### config.mk
export PLATFORM = asap7
export DESIGN_NAME = msk_unmask_seq
export DESIGN_NICKNAME = d
export VERILOG_FILES = /design/src/rtl/msk_unmask_seq.sv
export SDC_FILE = /design/constraint.sdc
export NUM_CORES = 1
export LEC_CHECK = 0
export BUFFER_PORTS_ARGS = -buffer_cell BUFx4_ASAP7_75t_R
export CAP_MARGIN = 30
export CORE_AREA = 1 1 5.1 5.3
export CORNER = TC
export CTS_BUF_LIST = BUFx4_ASAP7_75t_R
export DETAILED_ROUTE_END_ITERATION = 6
export DIE_AREA = 0 0 6.1 6.3
export GPL_TIMING_DRIVEN = 0
export PLACE_DENSITY_LB_ADDON = 0.12
export SLEW_MARGIN = 10
export SYNTH_ARGS = -nofsm -noshare
export SYNTH_HDL_FRONTEND = slang
export SYNTH_SLANG_ARGS = --single-unit
### constraint.sdc
# times in ps, capacitances in fF
create_clock -name clk -period 226 [get_ports clk]
set_input_delay 11.3 -clock clk [delete_from_list [all_inputs] [get_ports clk]]
set_output_delay 11.3 -clock clk [all_outputs]
set_load 2 [all_outputs]
### src/rtl/msk_unmask_seq.sv
// msk_unmask_seq -- sequential unmasking of a d-share Boolean sharing.
//
// Accepts a count-bit value split into d Boolean shares and recombines it
// one share per clock into an accumulator. No logic cone ever XORs all of
// a bit's shares at once; the only place shares meet is the acc register.
//
// Ports
//   clk        clock, all state updates on the rising edge
//   rst        synchronous active-high reset
//   in_shares  sharing; share j of bit i sits at bit i*d+j
//   in_valid   in_shares valid
//   in_ready   block can accept a sharing (registered, high only in IDLE)
//   out_data   recombined plaintext, forced to 0 while out_valid is low
//   out_valid  out_data valid (registered, high only in DONE)
//   out_ready  consumer accepts out_data
//
// state  | meaning
// S_IDLE | waiting for a sharing, in_ready=1
// S_ACCUM| folding share cnt into acc, one share per cycle
// S_DONE | plaintext presented, waiting for out_ready

module msk_unmask_seq #(
  parameter int d     = 2,
  parameter int count = 1
) (
  input  logic                 clk,
  input  logic                 rst,
  input  logic [count*d-1:0]   in_shares,
  input  logic                 in_valid,
  output logic                 in_ready,
  output logic [count-1:0]     out_data,
  output logic                 out_valid,
  input  logic                 out_ready
);

  localparam int              CW       = (d > 1) ? $clog2(d) : 1;
  localparam logic [CW-1:0]   CNT_LAST = CW'(d - 1);
  localparam logic [CW-1:0]   CNT_ONE  = CW'(1);

  typedef enum logic [1:0] {
    S_IDLE  = 2'd0,
    S_ACCUM = 2'd1,
    S_DONE  = 2'd2
  } state_t;

  state_t               state_q;
  logic [count*d-1:0]   share_q;
  logic [count-1:0]     acc_q;
  logic [count-1:0]     acc_d;
  logic [count-1:0]     first_share;
  logic [CW-1:0]        cnt_q;
  logic                 in_ready_q;
  logic                 out_valid_q;
  logic [d-1:0]         bit_shares;

  // Registered-index mux: pick share cnt_q of every bit out of share_q and
  // fold it into the running sum. first_share only taps share 0 of the
  // incoming sharing, so no two shares are combined here either.
  always_comb begin
    acc_d       = acc_q;
    first_share = '0;
    bit_shares  = '0;
    for (int i = 0; i < count; i++) begin
      bit_shares     = share_q[i*d +: d];
      acc_d[i]       = acc_q[i] ^ bit_shares[cnt_q];
      first_share[i] = in_shares[i*d];
    end
  end

  always_ff @(posedge clk) begin
    if (rst) begin
      state_q     <= S_IDLE;
      share_q     <= '0;
      acc_q       <= '0;
      cnt_q       <= '0;
      in_ready_q  <= 1'b1;
      out_valid_q <= 1'b0;
    end else begin
      case (state_q)
        S_IDLE: begin
          if (in_valid && in_ready_q) begin
            share_q    <= in_shares;
            acc_q      <= first_share;
            cnt_q      <= CNT_ONE;
            in_ready_q <= 1'b0;
            if (d == 1) begin
              state_q     <= S_DONE;
              out_valid_q <= 1'b1;
            end else begin
              state_q <= S_ACCUM;
            end
          end
        end
        S_ACCUM: begin
          acc_q <= acc_d;
          cnt_q <= cnt_q + 1'b1;
          if (cnt_q == CNT_LAST) begin
            state_q     <= S_DONE;
            out_valid_q <= 1'b1;
          end
        end
        S_DONE: begin
          // Zeroise the sharing and the sum as soon as the consumer takes it.
          if (out_ready) begin
            state_q     <= S_IDLE;
            share_q     <= '0;
            acc_q       <= '0;
            cnt_q       <= '0;
            in_ready_q  <= 1'b1;
            out_valid_q <= 1'b0;
          end
        end
        default: begin
          state_q     <= S_IDLE;
          share_q     <= '0;
          acc_q       <= '0;
          cnt_q       <= '0;
          in_ready_q  <= 1'b1;
          out_valid_q <= 1'b0;
        end
      endcase
    end
  end

  assign in_ready  = in_ready_q;
  assign out_valid = out_valid_q;
  // Partial sums never leave the block.
  assign out_data  = acc_q & {count{out_valid_q}};

endmodule

### asap7_excerpts/config.mk
# Some lines of asap7/config.mk
# The design's config.mk overrides what is set with ?=.
export DONT_USE_CELLS          = *x1p*_ASAP7* *xp*_ASAP7*
export DONT_USE_CELLS          += SDF* ICG*
export PLACE_DENSITY ?= 0.60
export MIN_ROUTING_LAYER       ?= M2
export MIN_CLK_ROUTING_LAYER   ?= M4
export MAX_ROUTING_LAYER       ?= M7
### asap7_excerpts/tech.lef
# Some lines of asap7/lef/asap7_tech_1x_201209.lef
LAYER M1
  TYPE ROUTING ;
  DIRECTION VERTICAL ;
  PITCH 0.036 ;
  WIDTH 0.018 ;
END M1
LAYER M2
  TYPE ROUTING ;
  DIRECTION HORIZONTAL ;
  WIDTH 0.018 ;
  PITCH 0.045 0.036 ;
END M2
LAYER M3
  TYPE ROUTING ;
  DIRECTION VERTICAL ;
  PITCH 0.036 ;
  WIDTH 0.018 ;
END M3
LAYER M4
  TYPE ROUTING ;
  DIRECTION HORIZONTAL ;
  PITCH 0.048 ;
  WIDTH 0.024 ;
END M4
LAYER M5
  TYPE ROUTING ;
  DIRECTION VERTICAL ;
  PITCH 0.048 ;
  WIDTH 0.024 ;
END M5
LAYER M6
  TYPE ROUTING ;
  DIRECTION HORIZONTAL ;
  PITCH 0.064 ;
  WIDTH 0.032 ;
END M6
LAYER M7
  TYPE ROUTING ;
  DIRECTION VERTICAL ;
  PITCH 0.064 ;
  WIDTH 0.032 ;
  TYPE ROUTING ;
  DIRECTION VERTICAL ;
END M7
# Some lines of asap7/lef/asap7sc7p5t_28_R_1x_220121a.lef
SITE asap7sc7p5t
  CLASS CORE ;
  SIZE 0.054 BY 0.270 ;
END asap7sc7p5t
### asap7_excerpts/setRC.tcl
# Some lines of asap7/setRC.tcl
# kohm/um and fF/um, for estimates until the routed wires are extracted.
set_layer_rc -layer M2 -resistance 4.62311E-02 -capacitance 1.84542E-01
set_layer_rc -layer M3 -resistance 3.63251E-02 -capacitance 1.53955E-01
set_layer_rc -layer M4 -resistance 2.03083E-02 -capacitance 1.89434E-01
set_layer_rc -layer M5 -resistance 1.93005E-02 -capacitance 1.71593E-01
set_layer_rc -layer M6 -resistance 1.18619E-02 -capacitance 1.76146E-01
set_layer_rc -layer M7 -resistance 1.25311E-02 -capacitance 1.47030E-01
set_wire_rc -signal -resistance 3.23151E-02 -capacitance 1.73323E-01
set_wire_rc -clock -resistance 5.13971E-02 -capacitance 1.44549E-01
### asap7_excerpts/cells.lib
/* An excerpt, not the whole library; the values are those that the flow read. Cells: for some kinds
   of gate, the type with the most total area after synthesis (run 1). Some cells of the worst setup
   path after synthesis (run 1) are included. Delay tables are given for some arcs of that path, cut
   to the rows and columns near its slews and loads. Where several tables fit an arc's edges, the
   slowest sets its delay; tables that set no delay on this path are left out. Units and nominal
   conditions, the same in each file, are given once. Everything else is left out. */
/* asap7/lib/NLDM/asap7sc7p5t_AO_RVT_TT_nldm_211120.lib.gz */
library (asap7sc7p5t_AO_RVT_TT_nldm_211120) {
  delay_model : table_lookup;
  capacitive_load_unit (1,ff);
  leakage_power_unit : "1pW";
  time_unit : "1ps";
  voltage_unit : "1V";
  input_threshold_pct_fall : 50;
  input_threshold_pct_rise : 50;
  nom_temperature : 25;
  nom_voltage : 0.7;
  output_threshold_pct_fall : 50;
  output_threshold_pct_rise : 50;
  slew_lower_threshold_pct_fall : 10;
  slew_lower_threshold_pct_rise : 10;
  slew_upper_threshold_pct_fall : 90;
  slew_upper_threshold_pct_rise : 90;
  operating_conditions (PVT_0P7V_25C) {
    process : 1;
    temperature : 25;
    voltage : 0.7;
  }
  lu_table_template (delay_template_7x7_x1) {
    variable_1 : input_net_transition;
    variable_2 : total_output_net_capacitance;
  }
  cell (AO21x2_ASAP7_75t_R) {
    area : 0.10206;
    pin (Y) {
      direction : output;
      function : "(A1 * A2) + (B)";
      timing () {
        related_pin : "A1";
        timing_sense : positive_unate;
        timing_type : combinational;
        cell_fall (delay_template_7x7_x1) {
          index_1 ("10, 20");
          index_2 ("1.44, 2.88");
          values ( \
            "25.6917, 29.1681", \
            "28.9825, 32.4551" \
          );
        }
      }
    }
    pin (A1) {
      direction : input;
      capacitance : 0.556339;
    }
    pin (A2) {
      direction : input;
      capacitance : 0.5718;
    }
    pin (B) {
      direction : input;
      capacitance : 0.572446;
    }
  }
  cell (AO32x2_ASAP7_75t_R) {
    area : 0.13122;
    pin (Y) {
      direction : output;
      function : "(A1 * A2 * A3) + (B1 * B2)";
      timing () {
        related_pin : "A3";
        timing_sense : positive_unate;
        timing_type : combinational;
        when : "(A1 * A2 * B1 * !B2)";
        cell_fall (delay_template_7x7_x1) {
          index_1 ("5, 10");
          index_2 ("1.44, 2.88");
          values ( \
            "37.0241, 41.0863", \
            "38.4512, 42.5124" \
          );
        }
      }
    }
    pin (A1) {
      direction : input;
      capacitance : 0.508399;
    }
    pin (A2) {
      direction : input;
      capacitance : 0.416656;
    }
    pin (A3) {
      direction : input;
      capacitance : 0.463995;
    }
    pin (B1) {
      direction : input;
      capacitance : 0.444464;
    }
    pin (B2) {
      direction : input;
      capacitance : 0.401344;
    }
  }
  cell (AOI21x1_ASAP7_75t_R) {
    area : 0.11664;
    leakage_power () {
      value : 126.959;
    }
    pin (Y) {
      direction : output;
      function : "(!A1 * !B) + (!A2 * !B)";
    }
    pin (A1) {
      direction : input;
      capacitance : 1.11252;
    }
    pin (A2) {
      direction : input;
      capacitance : 0.963289;
    }
    pin (B) {
      direction : input;
      capacitance : 1.13437;
    }
  }
}
/* asap7/lib/NLDM/asap7sc7p5t_INVBUF_RVT_TT_nldm_220122.lib.gz */
library (asap7sc7p5t_INVBUF_RVT_TT_nldm_211120) {
  lu_table_template (delay_template_7x7_x1) {
    variable_1 : input_net_transition;
    variable_2 : total_output_net_capacitance;
  }
  cell (INVx4_ASAP7_75t_R) {
    area : 0.08748;
    pin (Y) {
      direction : output;
      function : "!A";
      timing () {
        related_pin : "A";
        timing_sense : negative_unate;
        timing_type : combinational;
        cell_fall (delay_template_7x7_x1) {
          index_1 ("20, 40, 80");
          index_2 ("2.88, 5.76, 11.52");
          values ( \
            "9.68742, 13.0611, 18.2537", \
            "12.6876, 17.405, 24.3913", \
            "16.5167, 23.0462, 32.7445" \
          );
        }
      }
    }
    pin (A) {
      direction : input;
      capacitance : 2.33645;
    }
  }
}
/* asap7/lib/NLDM/asap7sc7p5t_SEQ_RVT_TT_nldm_220123.lib */
library (asap7sc7p5t_SEQ_RVT_TT_nldm_220123) {
  lu_table_template (delay_template_7x7) {
    variable_1 : input_net_transition;
    variable_2 : total_output_net_capacitance;
  }
  cell (DFFHQNx1_ASAP7_75t_R) {
    area : 0.2916;
    leakage_power () {
      value : 229.737;
    }
    pin (QN) {
      direction : output;
      function : "IQN";
      timing () {
        related_pin : "CLK";
        timing_sense : non_unate;
        timing_type : rising_edge;
        cell_rise (delay_template_7x7) {
          index_1 ("5, 10, 20");
          index_2 ("2.88, 5.76, 11.52, 23.04");
          values ( \
            "59.6949, 73.0025, 96.6372, 142.289", \
            "61.4278, 74.7336, 98.3684, 144.016", \
            "64.6866, 77.9935, 101.628, 147.28" \
          );
        }
      }
    }
    pin (CLK) {
      direction : input;
      capacitance : 0.474736;
    }
    pin (D) {
      direction : input;
      capacitance : 0.558822;
    }
    ff (IQN,IQNN) {
      clocked_on : "CLK";
      next_state : "!D";
    }
  }
}
/* asap7/lib/NLDM/asap7sc7p5t_SIMPLE_RVT_TT_nldm_211120.lib.gz */
library (asap7sc7p5t_SIMPLE_RVT_TT_nldm_211120) {
  lu_table_template (delay_template_7x7_x1) {
    variable_1 : input_net_transition;
    variable_2 : total_output_net_capacitance;
  }
  cell (NOR2x1_ASAP7_75t_R) {
    area : 0.08748;
    leakage_power () {
      value : 82.0628;
    }
    pin (Y) {
      direction : output;
      function : "(!A * !B)";
    }
    pin (A) {
      direction : input;
      capacitance : 1.00136;
    }
    pin (B) {
      direction : input;
      capacitance : 1.01718;
    }
  }
  cell (OR2x2_ASAP7_75t_R) {
    area : 0.08748;
    pin (Y) {
      direction : output;
      function : "(A) + (B)";
      timing () {
        related_pin : "B";
        timing_sense : positive_unate;
        timing_type : combinational;
        cell_fall (delay_template_7x7_x1) {
          index_1 ("5, 10, 20, 40");
          index_2 ("1.44, 2.88");
          values ( \
            "22.7402, 26.1801", \
            "24.0987, 27.5225", \
            "27.3217, 30.7461", \
            "33.2661, 36.7419" \
          );
        }
      }
    }
    pin (A) {
      direction : input;
      capacitance : 0.506717;
    }
    pin (B) {
      direction : input;
      capacitance : 0.520764;
    }
  }
  cell (OR3x1_ASAP7_75t_R) {
    area : 0.08748;
    leakage_power () {
      value : 98.7865;
    }
    pin (Y) {
      direction : output;
      function : "(A) + (B) + (C)";
    }
    pin (A) {
      direction : input;
      capacitance : 0.591509;
    }
    pin (B) {
      direction : input;
      capacitance : 0.553062;
    }
    pin (C) {
      direction : input;
      capacitance : 0.553348;
    }
  }
}
* Word-level counts from Yosys, hierarchy flattened
Cells that the tools add are included.
** Operators by class
- Add/subtract/negate cells :: 1
- Muxes and demuxes :: 18
- Bitwise operators :: 4
- Reduce and logical (&&, ||, !) cells :: 6
- Magnitude comparators :: 1
- Equal/unequal tests :: 5
** Operators with widths (number)
- 1-bit case mux with 3 select lines :: 4
- 2-bit case mux with 3 select lines :: 2
- 3-bit AND reduction :: 3
- 1-bit two-way mux :: 8
- 2-bit two-way mux :: 4
- 2-bit inequality test (second input constant) :: 3
- 2-bit by 1-bit equality test with 1-bit output (second input constant) :: 1
- 2-bit equality test (second input constant) :: 1
- 2-bit logical NOT :: 1
- 1-bit by 2-bit < comparator with 1-bit output (second input constant) :: 1
- 1-bit inverter :: 2
- 2-bit AND reduction :: 1
- 1-bit adder (second input constant) :: 1
- 1-bit AND :: 1
- 1-bit logical AND :: 1
- 1-bit bitwise XOR :: 1
** Word-level totals
- Output and inout port bits :: 3
- Register bits :: 8

* Longest topological paths before layout
Gate-level depths: netlist (run 1).
- Depth in word-level cells :: 4
- Gate-level depth with buffers :: 4

* Worst setup path before layout (run 1)
No wires, ideal clock.
- Kind :: register to register
- From :: reg state_q[1]
- To :: reg acc_q
- Path buffers :: 0
- Data arrival time :: 180.9 ps
- Stages on the path, launching flop included :: 5
- Setup slack :: 38.5 ps
- Required time :: 219.5 ps
- Period minus slack after synthesis :: 187.5 ps
- Path through :: DFFHQNx1 INVx4 AO21x2 OR2x2 AO32x2
** Between the ends
- Longest elaborated chain between the ends :: 3
- Elaborated cells between the ends (all ways) :: 7
- Classes of those cells :: eq/ne: 4; mux: 1; reduce/logical: 2
** RTL lines
- from (decl) :: RTL line 46 : state_t state_q;
- from (signal assigned) :: RTL line 72 : state_q <= S_IDLE;
- from (signal assigned) :: RTL line 87 : state_q <= S_DONE;
- from (signal assigned) :: RTL line 90 : state_q <= S_ACCUM;
- 2-bit equality test / 2-bit logical NOT (equally long branches) :: RTL line 79 : case (state_q)
- 2-bit inequality test (no source line)
- 2-bit AND reduction (no source line)
- to (signal assigned) :: RTL line 83 : acc_q <= first_share;
- to (decl) :: RTL line 48 : logic [count-1:0] acc_q;
Parallel ways exist; a longest one is shown, timed or not.
A chain may end at the register's enable or synchronous reset.

* Worst setup path after layout (run 1)
Ends and elaborated chain as after synthesis.

* Use of the excerpt's cells after synthesis (run 1)
** Instances and area
- DFFHQNx1 :: number 8, area of all instances 2.333 um2
- AOI21x1 :: number 4, area of all instances 0.467 um2
- OR3x1 :: number 5, area of all instances 0.437 um2
- NOR2x1 :: number 4, area of all instances 0.350 um2
- AO32x2 :: number 1, area of all instances 0.131 um2
- AO21x2 :: number 1, area of all instances 0.102 um2
- INVx4 :: number 1, area of all instances 0.087 um2
- OR2x2 :: number 1, area of all instances 0.087 um2
- other types (14) :: number 21, area of all instances 1.866 um2
- total :: number 46, area of all instances 5.861 um2

* Cell delays on the worst setup path before layout (run 1)
No wires, ideal clock.
** Start of the path
- Kind :: register to register
- Launch clock arrival :: 0.0 ps
** Arcs
- DFFHQNx1 :: arc CLK->QN, edge in and out rise->rise, input transition 0.0 ps, load 6.40 fF, arc delay 73.9 ps, arrival at the output 73.9 ps
- INVx4 :: arc A->Y, edge in and out rise->fall, input transition 66.1 ps, load 2.62 fF, arc delay 14.7 ps, arrival at the output 88.6 ps
- AO21x2 :: arc A1->Y, edge in and out fall->fall, input transition 17.2 ps, load 2.88 fF, arc delay 31.5 ps, arrival at the output 120.1 ps
- OR2x2 :: arc B->Y, edge in and out fall->fall, input transition 16.2 ps, load 0.98 fF, arc delay 25.0 ps, arrival at the output 145.1 ps
- AO32x2 :: arc A3->Y, edge in and out fall->fall, input transition 9.7 ps, load 0.56 fF, arc delay 35.9 ps, arrival at the output 180.9 ps
** At the end point
- Data arrival time :: 180.9 ps
- Required time :: 219.5 ps
- Setup slack :: 38.5 ps

==> results of run 1 <==
[power breakdown]
part	switching (mW)	internal (mW)	leakage (nW)
combinational	0.0160	0.0181	4.47
sequential	0.00545	0.0501	1.79
clock	0.0130	0.0237	0.358
total	0.0345	0.0920	6.62
[through the flow]
stage | hold WS [ps] | utilization
6_report | 3.392 | 0.4862
5_1_grt | 4.996 | 0.4862
4_1_cts | 3.653 | 0.4862
3_5_place_dp | 37.26 | 0.4542
3_3_place_gp | 37.76 | 0.4542
2_1_floorplan | 20.95 | -
[final cells by class]
cell class                 instances  area [um2]
fill                              93       8.427
inverter                           7      0.3937
clock buffer                       3      0.3062
sequential                         8       2.333
buffer                             1     0.07290
tap                               30      0.8748
timing repair buffer              10      0.9331
multi-input combinational         30       3.062
[cell usage in the layout, fill, tap and decap left out, drive strengths merged, types with 2 or more instances in the layout]
cell type and instances:
BUF 14, DFFHQN 8, INV 7, OR3 5
NOR2 4, AOI21 4, AND3 2, NAND2 2
OA21 2, OA211 2, AO32 2
[path summary, 6_finish.rpt]
| kind | to | slack [ps] | startpoint |
|---|---|---|---|
| max | acc_q | 29 | state_q[1] |
| min | bit_shares[1] | 3 | rst |
| max reg2reg | acc_q | 29 | state_q[1] |
| min reg2reg | bit_shares[0] | 65 | bit_shares[0] |
[kinds of logic after synthesis]
kind of cell,Yosys count,share of synthesized area
and+or+nand+nor,17,0.2637
AOI/OAI and AO/OA,13,0.2587
buffers and inverters,8,0.07960
DFF,8,0.3980
[flip-flops by register name (all words and copies together), names as in the netlist]
| name | flops |
|---|---|
| in_ready | 1 |
| bit_shares | 2 |
| state_q | 2 |
| out_valid | 1 |
| acc_q | 1 |
| cnt_q | 1 |
[routing by layer]
layer	wire [um]	part of all wire	vias up	track usage
M7	0	0	-	0
M6	0	0	0	0
M5	5	0.054	0	0.02503
M4	9	0.098	8	0.02179
M3	42	0.46	22	0.05452
M2	36	0.39	219	0.07487
M1	-	-	188	-
[worst max-delay path, cell delays in order (launching register included)]
cell	delay, ps
DFFHQNx1	81
INVx4	16
AO21x2	33
OR2x2	26
AO32x2	37
==> out/metrics.csv, run 1 <==
metric,value,unit
LEAKAGE,6.620,nW
first-pass iteration count of the detailed router,3,
"Async S/R FF share, synth",0,
PortBufs,7,
Final Cycle Share,0.8726,
# DRC,0,
largest net degree at the start of global routing,9,
RSZ-0062 raised after global routing,false,
CORE AREA,16.40,um2
synth-to-layout area growth,36.07,%
"Seq/Total Area, Yosys",0.3980,
Longest Clk Path Bufs,2,
placed cell count,83,
ranking of synthesized cells by area,"DFFHQNx1, AOI21x1, OR3x1",
Chip Height,6.300,um
Routed Wire Length,92,um
total grt overflow,0,
Peak VDD IR,2223,uV
All-Layer GR Usage,0.03502,
final setup margin,28.80,ps
nets@finish,67,
Ant. Diodes,0,
Setup crit start kind,register,
die area,38.43,um2
vias in the first global route,422,
worst-skew pair later-pin latency,45,ps
final setup fails,0,
Setup CP Type,reg2reg,
CP Capture Type,register,
number of max-cap violations,0,
Finished Layout Cells,89,
"area leader, netlist",DFFHQNx1,
syn_nets,52,
power per cell area,15850,mW/mm2
Max Slew Vio Count,0,
Mapped Area,5.861,um2
Post-DP Area,7.450,um2
HP Class,in2reg,
number of CTS-inserted buffers,3,
most frequent cells after synthesis,"DFFHQNx1, OR3x1, AOI21x1, INVx1, NOR2x1",
GPL Wtd Cong,0.4812,
post-cts repair resize count,0,
final hold violation count,0,
actual slew at the worst max-slew pin,76.06,ps
CTS hold repair buffers,3,
DP HPWL,76,um
Max Clock Skew,1.117,ps
min Tclk post-route,197.2,ps
clock sink total,8,
cells after synthesis,46,
post-synth top area share,0.3980,
"Distinct cells, synth",22,
ANT nets after route,0,
Routed WL per cell,1.034,um
"Arr. time, crit path",239,ps
most common cell in the netlist,DFFHQNx1,
Die X,6.100,um
Mean Syn Cell Area,0.1274,um2
htree depth,1,
I/O pins,9,
Post-CTS Repair Setup Buffers,0,
Fin Setup TNS,0,ps
Yosys reg bits,8,
total number of vias,437,
Root Driver,BUFx4,
Hold Path Depth,3,
Clock transition at path regs,12,ps
status,"complete, no violations",
CP required,268,ps
Final Power,0.1264,mW
Worst slew margin,0.7623,
Finished Cell Area,7.975,um2
Iter 0 DRT Violations,2,
share of cells above drive strength 1,0.4407,
Starting Density,0.3573,
R2R depth,4,
Max Fclk,5071,MHz
CTS tree,done,
Main synth FF type,DFFHQNx1,
first-pass GRT wire length,164,um
Syn. warnings,1,
vias per cell,4.910,
CP max FO,8,
Site Rows,15,
Setup WS pre-CTS,30.93,ps
(Power assumes the default switching activity.)
==> run 2: changes to the inputs <==
CTS_BUF_LIST = not set   (was BUFx4_ASAP7_75t_R)
==> run 2 against run 1 <==
Against the previous run:
- non-clock buffer count down 2
- core utilization down 1.4 points
- critical path depth unchanged
- routed wire length unchanged
- via count down 2.3%
- first-iteration DRC count rose to 3.5 times the previous value
- die area unchanged
- highest routed layer unchanged
==> out/metrics.csv, run 2 (same netlist as run 1, synthesis figures left out) <==
metric,value,unit,change
share of cells above drive strength 1,0.4211,,-0.01963
Clock transition at path regs,15,ps,+2 ps
ANT nets after route,0,,unchanged
Worst R2R End,acc_q,,
final setup margin,28.38,ps,-0.4189 ps
Comb pwr share,0.290,,+0.020
"Largest delay share family, worst path",flip-flops,,
Max Slew Vio Count,0,,unchanged
"commonest non-fill, non-tap cell in the layout",DFFHQNx1,,
Routed Wire Length,92,um,unchanged
HP Class,in2reg,,
Buf/Inv on CP,1,,unchanged
sequential cell area,2.333,um2,unchanged
actual slew at the worst max-slew pin,76.06,ps,+0.0002441 ps
All-Layer GR Usage,0.03502,,unchanged
CP max FO,8,,unchanged
PortBufs,7,,unchanged
Worst slew margin,0.7623,,about the same
status,"complete, no violations",,
number of CTS-inserted buffers,3,,unchanged
Fin Setup TNS,0,ps,unchanged
CP Capture Type,register,,
sequential share of power,0.480,,+0.040
RSZ-0062 raised after global routing,false,,
first-pass iteration count of the detailed router,4,,+1
clock sink total,8,,unchanged
WHS Endpoint,bit_shares[1],,
CP required,260,ps,-8 ps
Peak VDD IR,2135,uV,-4.0%
Setup CP Type,reg2reg,,
total grt overflow,0,,unchanged
Root Driver,BUFx2,,
nets@finish,65,,-3.0%
min Tclk post-route,197.6,ps,+0.4189 ps
WL M3,41,um,-2.4%
final hold violation count,0,,unchanged
synth-to-layout area growth,32.09,%,
# DRC,0,,unchanged
Die X,6.100,um,unchanged
"commonest cells after routing, fill and taps aside","DFFHQNx1, BUFx4, BUFx2, OR3x1",,
I/O pins,9,,unchanged
Pint,0.08124,mW,-12%
Post-CTS Repair Setup Buffers,0,,unchanged
switching power,0.03437,mW,-0.28%
hold path start,in_shares[1],,
worst path cell trace,INVx4 > AO21x2 > OR2x2 > AO32x2,,
R2R depth,4,,unchanged
flop2flop setup slack,28,ps,about the same
Hold Path Depth,3,,unchanged
M4 routed WL,9,um,unchanged
Starting Density,0.3573,,unchanged
vias in the first global route,422,,unchanged
worst-skew pair later-pin latency,37,ps,-9 ps
Site Rows,15,,unchanged
Max Clock Skew,1.859,ps,+0.7415 ps
Setup WS pre-CTS,30.93,ps,unchanged
Final Cycle Share,0.8744,,+0.001854
Setup crit start kind,register,,
"Largest stage delay, worst path",82,ps,about the same
power per cell area,14930,mW/mm2,-5.8%
Longest Clk Path Bufs,2,,unchanged
M2 WL,35,um,-2.8%
GPL Wtd Cong,0.4812,,unchanged
worst r2r src,state_q[1],,
CP max stage cell,DFFHQNx1,,
DP HPWL,76,um,unchanged
Ant. Diodes,0,,unchanged
"Arr. time, crit path",231,ps,-8 ps
CTS tree,done,,
total number of vias,427,,-2.3%
final setup fails,0,,unchanged
largest net degree at the start of global routing,9,,unchanged
LEAKAGE,6.275,nW,-5.2%
share of total power in the clock network,0.230,,-0.061
die area,38.43,um2,unchanged
area of the multi-input gates,3.062,um2,unchanged
htree depth,1,,unchanged
Chip Height,6.300,um,unchanged
WHS,6.088,ps,+2.695 ps
vias per cell,4.908,,about the same
Max Fclk,5060,MHz,-0.21%
CORE AREA,16.40,um2,unchanged
Routed WL per cell,1.057,um,+2.3%
FILL cells,94,,+1.1%
first-pass GRT wire length,164,um,unchanged
Iter 0 DRT Violations,7,,+5
switching share of power,0.2973,,+0.02466
number of max-cap violations,0,,unchanged
[run 2: metal layers]
layer,GRT usage,vias to the layer above,share of wire
M1,-,184,-
M2,0.07487,213,0.38
M3,0.05452,22,0.45
M6,0,0,0
M5,0.02503,0,0.054
M4,0.02179,8,0.098
M7,0,-,0
[run 2: area by class of cell]
cell class                      instances  share of cell area
Buffer                                  1            0.009416
Clock buffer                            3             0.02825
Inverter                                7             0.05085
Multi-Input combinational cell         30              0.3955
Sequential cell                         8              0.3013
Tap cell                               30              0.1130
Timing Repair Buffer                    8              0.1017
[run 2: power groups by stage]
stage / Clock, mW / Combinational (mW) / Sequential (mW)
4_1_cts: 0.0273 / 0.0337 / 0.0554
2_1_floorplan: 0 / 0.0270 / 0.0561
6_report: 0.0266 / 0.0335 / 0.0555
5_1_grt: 0.0288 / 0.0353 / 0.0558
3_5_place_dp: 0 / 0.0332 / 0.0567
3_3_place_gp: 0 / 0.0336 / 0.0568
[run 2: what timing repair did]
action,in CTS,in global routing
resized for setup,0,0
hold endpoints to repair,4,0
hold buffers,1,0
[run 2: worst register-to-register path: stages, from the launching register on]
cell and delay, ps:
DFFHQNx1 82, INVx4 17, AO21x2 33, OR2x2 26, AO32x2 37
[run 2: worst max-delay path by stage]
stage / from / endpoint / cells after the start
CTS: state_q[1] / acc_q / 4
global route: state_q[1] / acc_q / 4
detailed placement: state_q[1] / acc_q / 4
floorplan: state_q[1] / acc_q / 4
finish: state_q[1] / acc_q / 4
global placement: state_q[1] / acc_q / 4
[run 2: stage by stage]
| stage | total power, mW | std cells | utilization | instance area (um2) |
|---|---|---|---|---|
| after floorplan | 0.08309 | 46 | - | 5.861 |
| after global placement | 0.09038 | 83 | 0.4542 | 7.450 |
| after detailed placement | 0.08991 | 83 | 0.4542 | 7.450 |
| after CTS | 0.1164 | 87 | 0.4720 | 7.742 |
| after global routing | 0.1200 | 87 | 0.4720 | 7.742 |
| final | 0.1156 | 87 | 0.4720 | 7.742 |
==> run 3: changes to the inputs <==
CTS_BUF_LIST = BUFx16f_ASAP7_75t_R   (was not set)
==> run 3 against run 2 <==
Against the previous run:
- core utilization is 4.1 points higher
- maximum frequency is 0.51% higher
- global-route usage hardly changed
- critical path depth stayed put
- die area stayed put
- non-clock buffer count is 1 lower
- routed wire length is 4.3% higher
- combinational power hardly changed
- register-to-register slack hardly changed
- largest cell class unchanged
==> out/metrics.csv, run 3 (same netlist as run 1, synthesis figures left out) <==
metric,value,unit,change
status,"complete, no violations",,
min Tclk post-route,196.6,ps,-1.004 ps
All-Layer GR Usage,0.03481,,-0.0002058
Comb pwr share,0.165,,-0.125
R2R depth,4,,unchanged
placed cell count,83,,unchanged
htree depth,1,,unchanged
Final Cycle Share,0.8700,,-0.004444
Starting Density,0.3573,,unchanged
"commonest non-fill, non-tap cell in the layout",DFFHQNx1,,
vias in the first global route,412,,-2.4%
worst r2r src,state_q[1],,
"Arr. time, crit path",226,ps,-5 ps
flop2flop setup slack,29,ps,about the same
switching power,0.04274,mW,+24%
HP Class,in2reg,,
largest net degree at the start of global routing,9,,unchanged
Fin Setup TNS,0,ps,unchanged
CP required,255,ps,-4 ps
Stages on worst setup path,4,,unchanged
Worst slew margin,0.7645,,+0.002149
Crit. Startpoint,state_q[1],,
CP Capture Point,acc_q,,
RSZ-0062 raised after global routing,false,,
total number of vias,439,,+2.8%
# DRC,0,,unchanged
die area,38.43,um2,unchanged
"commonest cells after routing, fill and taps aside","DFFHQNx1, BUFx4, OR3x1",,
worst-skew pair later-pin latency,34,ps,-3 ps
I/O pins,9,,unchanged
hold path start,rst,,
Peak VDD IR,4182,uV,+96%
first-pass iteration count of the detailed router,1,,-3
vias per cell,5.105,,+4.0%
CP max FO,8,,unchanged
total grt overflow,0,,unchanged
clock sink total,8,,unchanged
Root Driver,BUFx16f,,
Die X,6.100,um,unchanged
LEAKAGE,7.536,nW,+20%
worst path cell trace,INVx4 > AO21x2 > OR2x2 > AO32x2,,
power per cell area,24030,mW/mm2,+61%
first-pass GRT wire length,167,um,+1.8%
Site Rows,15,,unchanged
Max Fclk,5086,MHz,+0.51%
share of total power in the clock network,0.558,,+0.328
sequential share of power,0.277,,-0.203
Pint,0.1594,mW,+96%
GPL Wtd Cong,0.4812,,unchanged
CTS tree,done,,
Chip Height,6.300,um,unchanged
CP Capture Type,register,,
post-cts repair resize count,0,,unchanged
Clock transition at path regs,7,ps,-8 ps
switching share of power,0.2114,,-0.08588
share of cells above drive strength 1,0.4107,,-0.01034
Max Clock Skew,0.7384,ps,-1.120 ps
Routed WL per cell,1.116,um,+5.6%
Max Slew Vio Count,0,,unchanged
final setup fails,0,,unchanged
Iter 0 DRT Violations,0,,-7
PortBufs,7,,unchanged
Longest Clk Path Bufs,2,,unchanged
Ant. Diodes,0,,unchanged
Buf/Inv on CP,1,,unchanged
nets@finish,64,,-1.5%
Routed Wire Length,96,um,+4.3%
Post-CTS Repair Setup Buffers,0,,unchanged
Worst R2R End,acc_q,,
number of max-cap violations,0,,unchanged
CORE AREA,16.40,um2,unchanged
CP max stage cell,DFFHQNx1,,
"Largest delay share family, worst path",flip-flops,,
Setup CP Type,reg2reg,,
Finished Layout Cells,86,,-1.1%
number of CTS-inserted buffers,3,,unchanged
actual slew at the worst max-slew pin,75.37,ps,-0.6878 ps
DP HPWL,76,um,unchanged
Setup crit start kind,register,,
final hold violation count,0,,unchanged
"Largest stage delay, worst path",79,ps,-3 ps
synth-to-layout area growth,43.54,%,
CTS hold repair buffers,0,,-1
ANT nets after route,0,,unchanged
## run 3: cell count changes in the layout (fill, tap and decap cells not counted)
cell	change
BUFx16f	+3
BUFx2	-4
## run 3: worst reg2reg max path: stages, from the launching register on
cell      delay (ps)
DFFHQNx1          79
INVx4             17
AO21x2            33
OR2x2             26
AO32x2            37
## run 3: how the worst min path moves through the flow
stage | endpoint | slack [ps] | depth (start not counted)
floorplan | bit_shares[1] | 21 | 2
global placement | bit_shares[1] | 38 | 2
detailed placement | state_q[1] | 37 | 2
CTS | state_q[1] | 2 | 2
global route | bit_shares[1] | 3 | 2
finish | bit_shares[1] | 1 | 2
## run 3: per-layer routing
layer  vias to the layer above  global-route usage  routed length [um]
M1                         182                   -                   -
M2                         227             0.07677                  38
M3                          20             0.05533                  44
M4                          10             0.02064                   8
M5                           0             0.02176                   5
M6                           0                   0                   0
M7                           -                   0                   0
## run 3: power by group through the flow
stage               registers, mW  clock network, mW  logic, mW
finish                     0.0560              0.113     0.0333
detailed placement         0.0567                  0     0.0332
global placement           0.0568                  0     0.0336
global route               0.0565              0.115     0.0351
floorplan                  0.0561                  0     0.0270
CTS                        0.0560              0.114     0.0335
## run 3: layout make-up
class                           count  area (um2)
Fill cell                          83       7.990
Tap cell                           30      0.8748
Clock buffer                        3      0.9623
Timing Repair Buffer                7      0.7144
Buffer                              1     0.07290
Sequential cell                     8       2.333
Inverter                            7      0.3937
Multi-Input combinational cell     30       3.062
## run 3: through the flow
step	cell area, um2	hold slack, ps	setup slack [ps]	utilization	power, mW
detailed placement	7.450	37.26	30.93	0.4542	0.08991
global route	8.413	3.099	24.73	0.5129	0.2070
CTS	8.413	2.169	30.01	0.5129	0.2031
finish	8.413	1.105	29.38	0.5129	0.2022
floorplan	5.861	20.95	38.52	-	0.08309
global placement	7.450	37.76	29.54	0.4542	0.09038
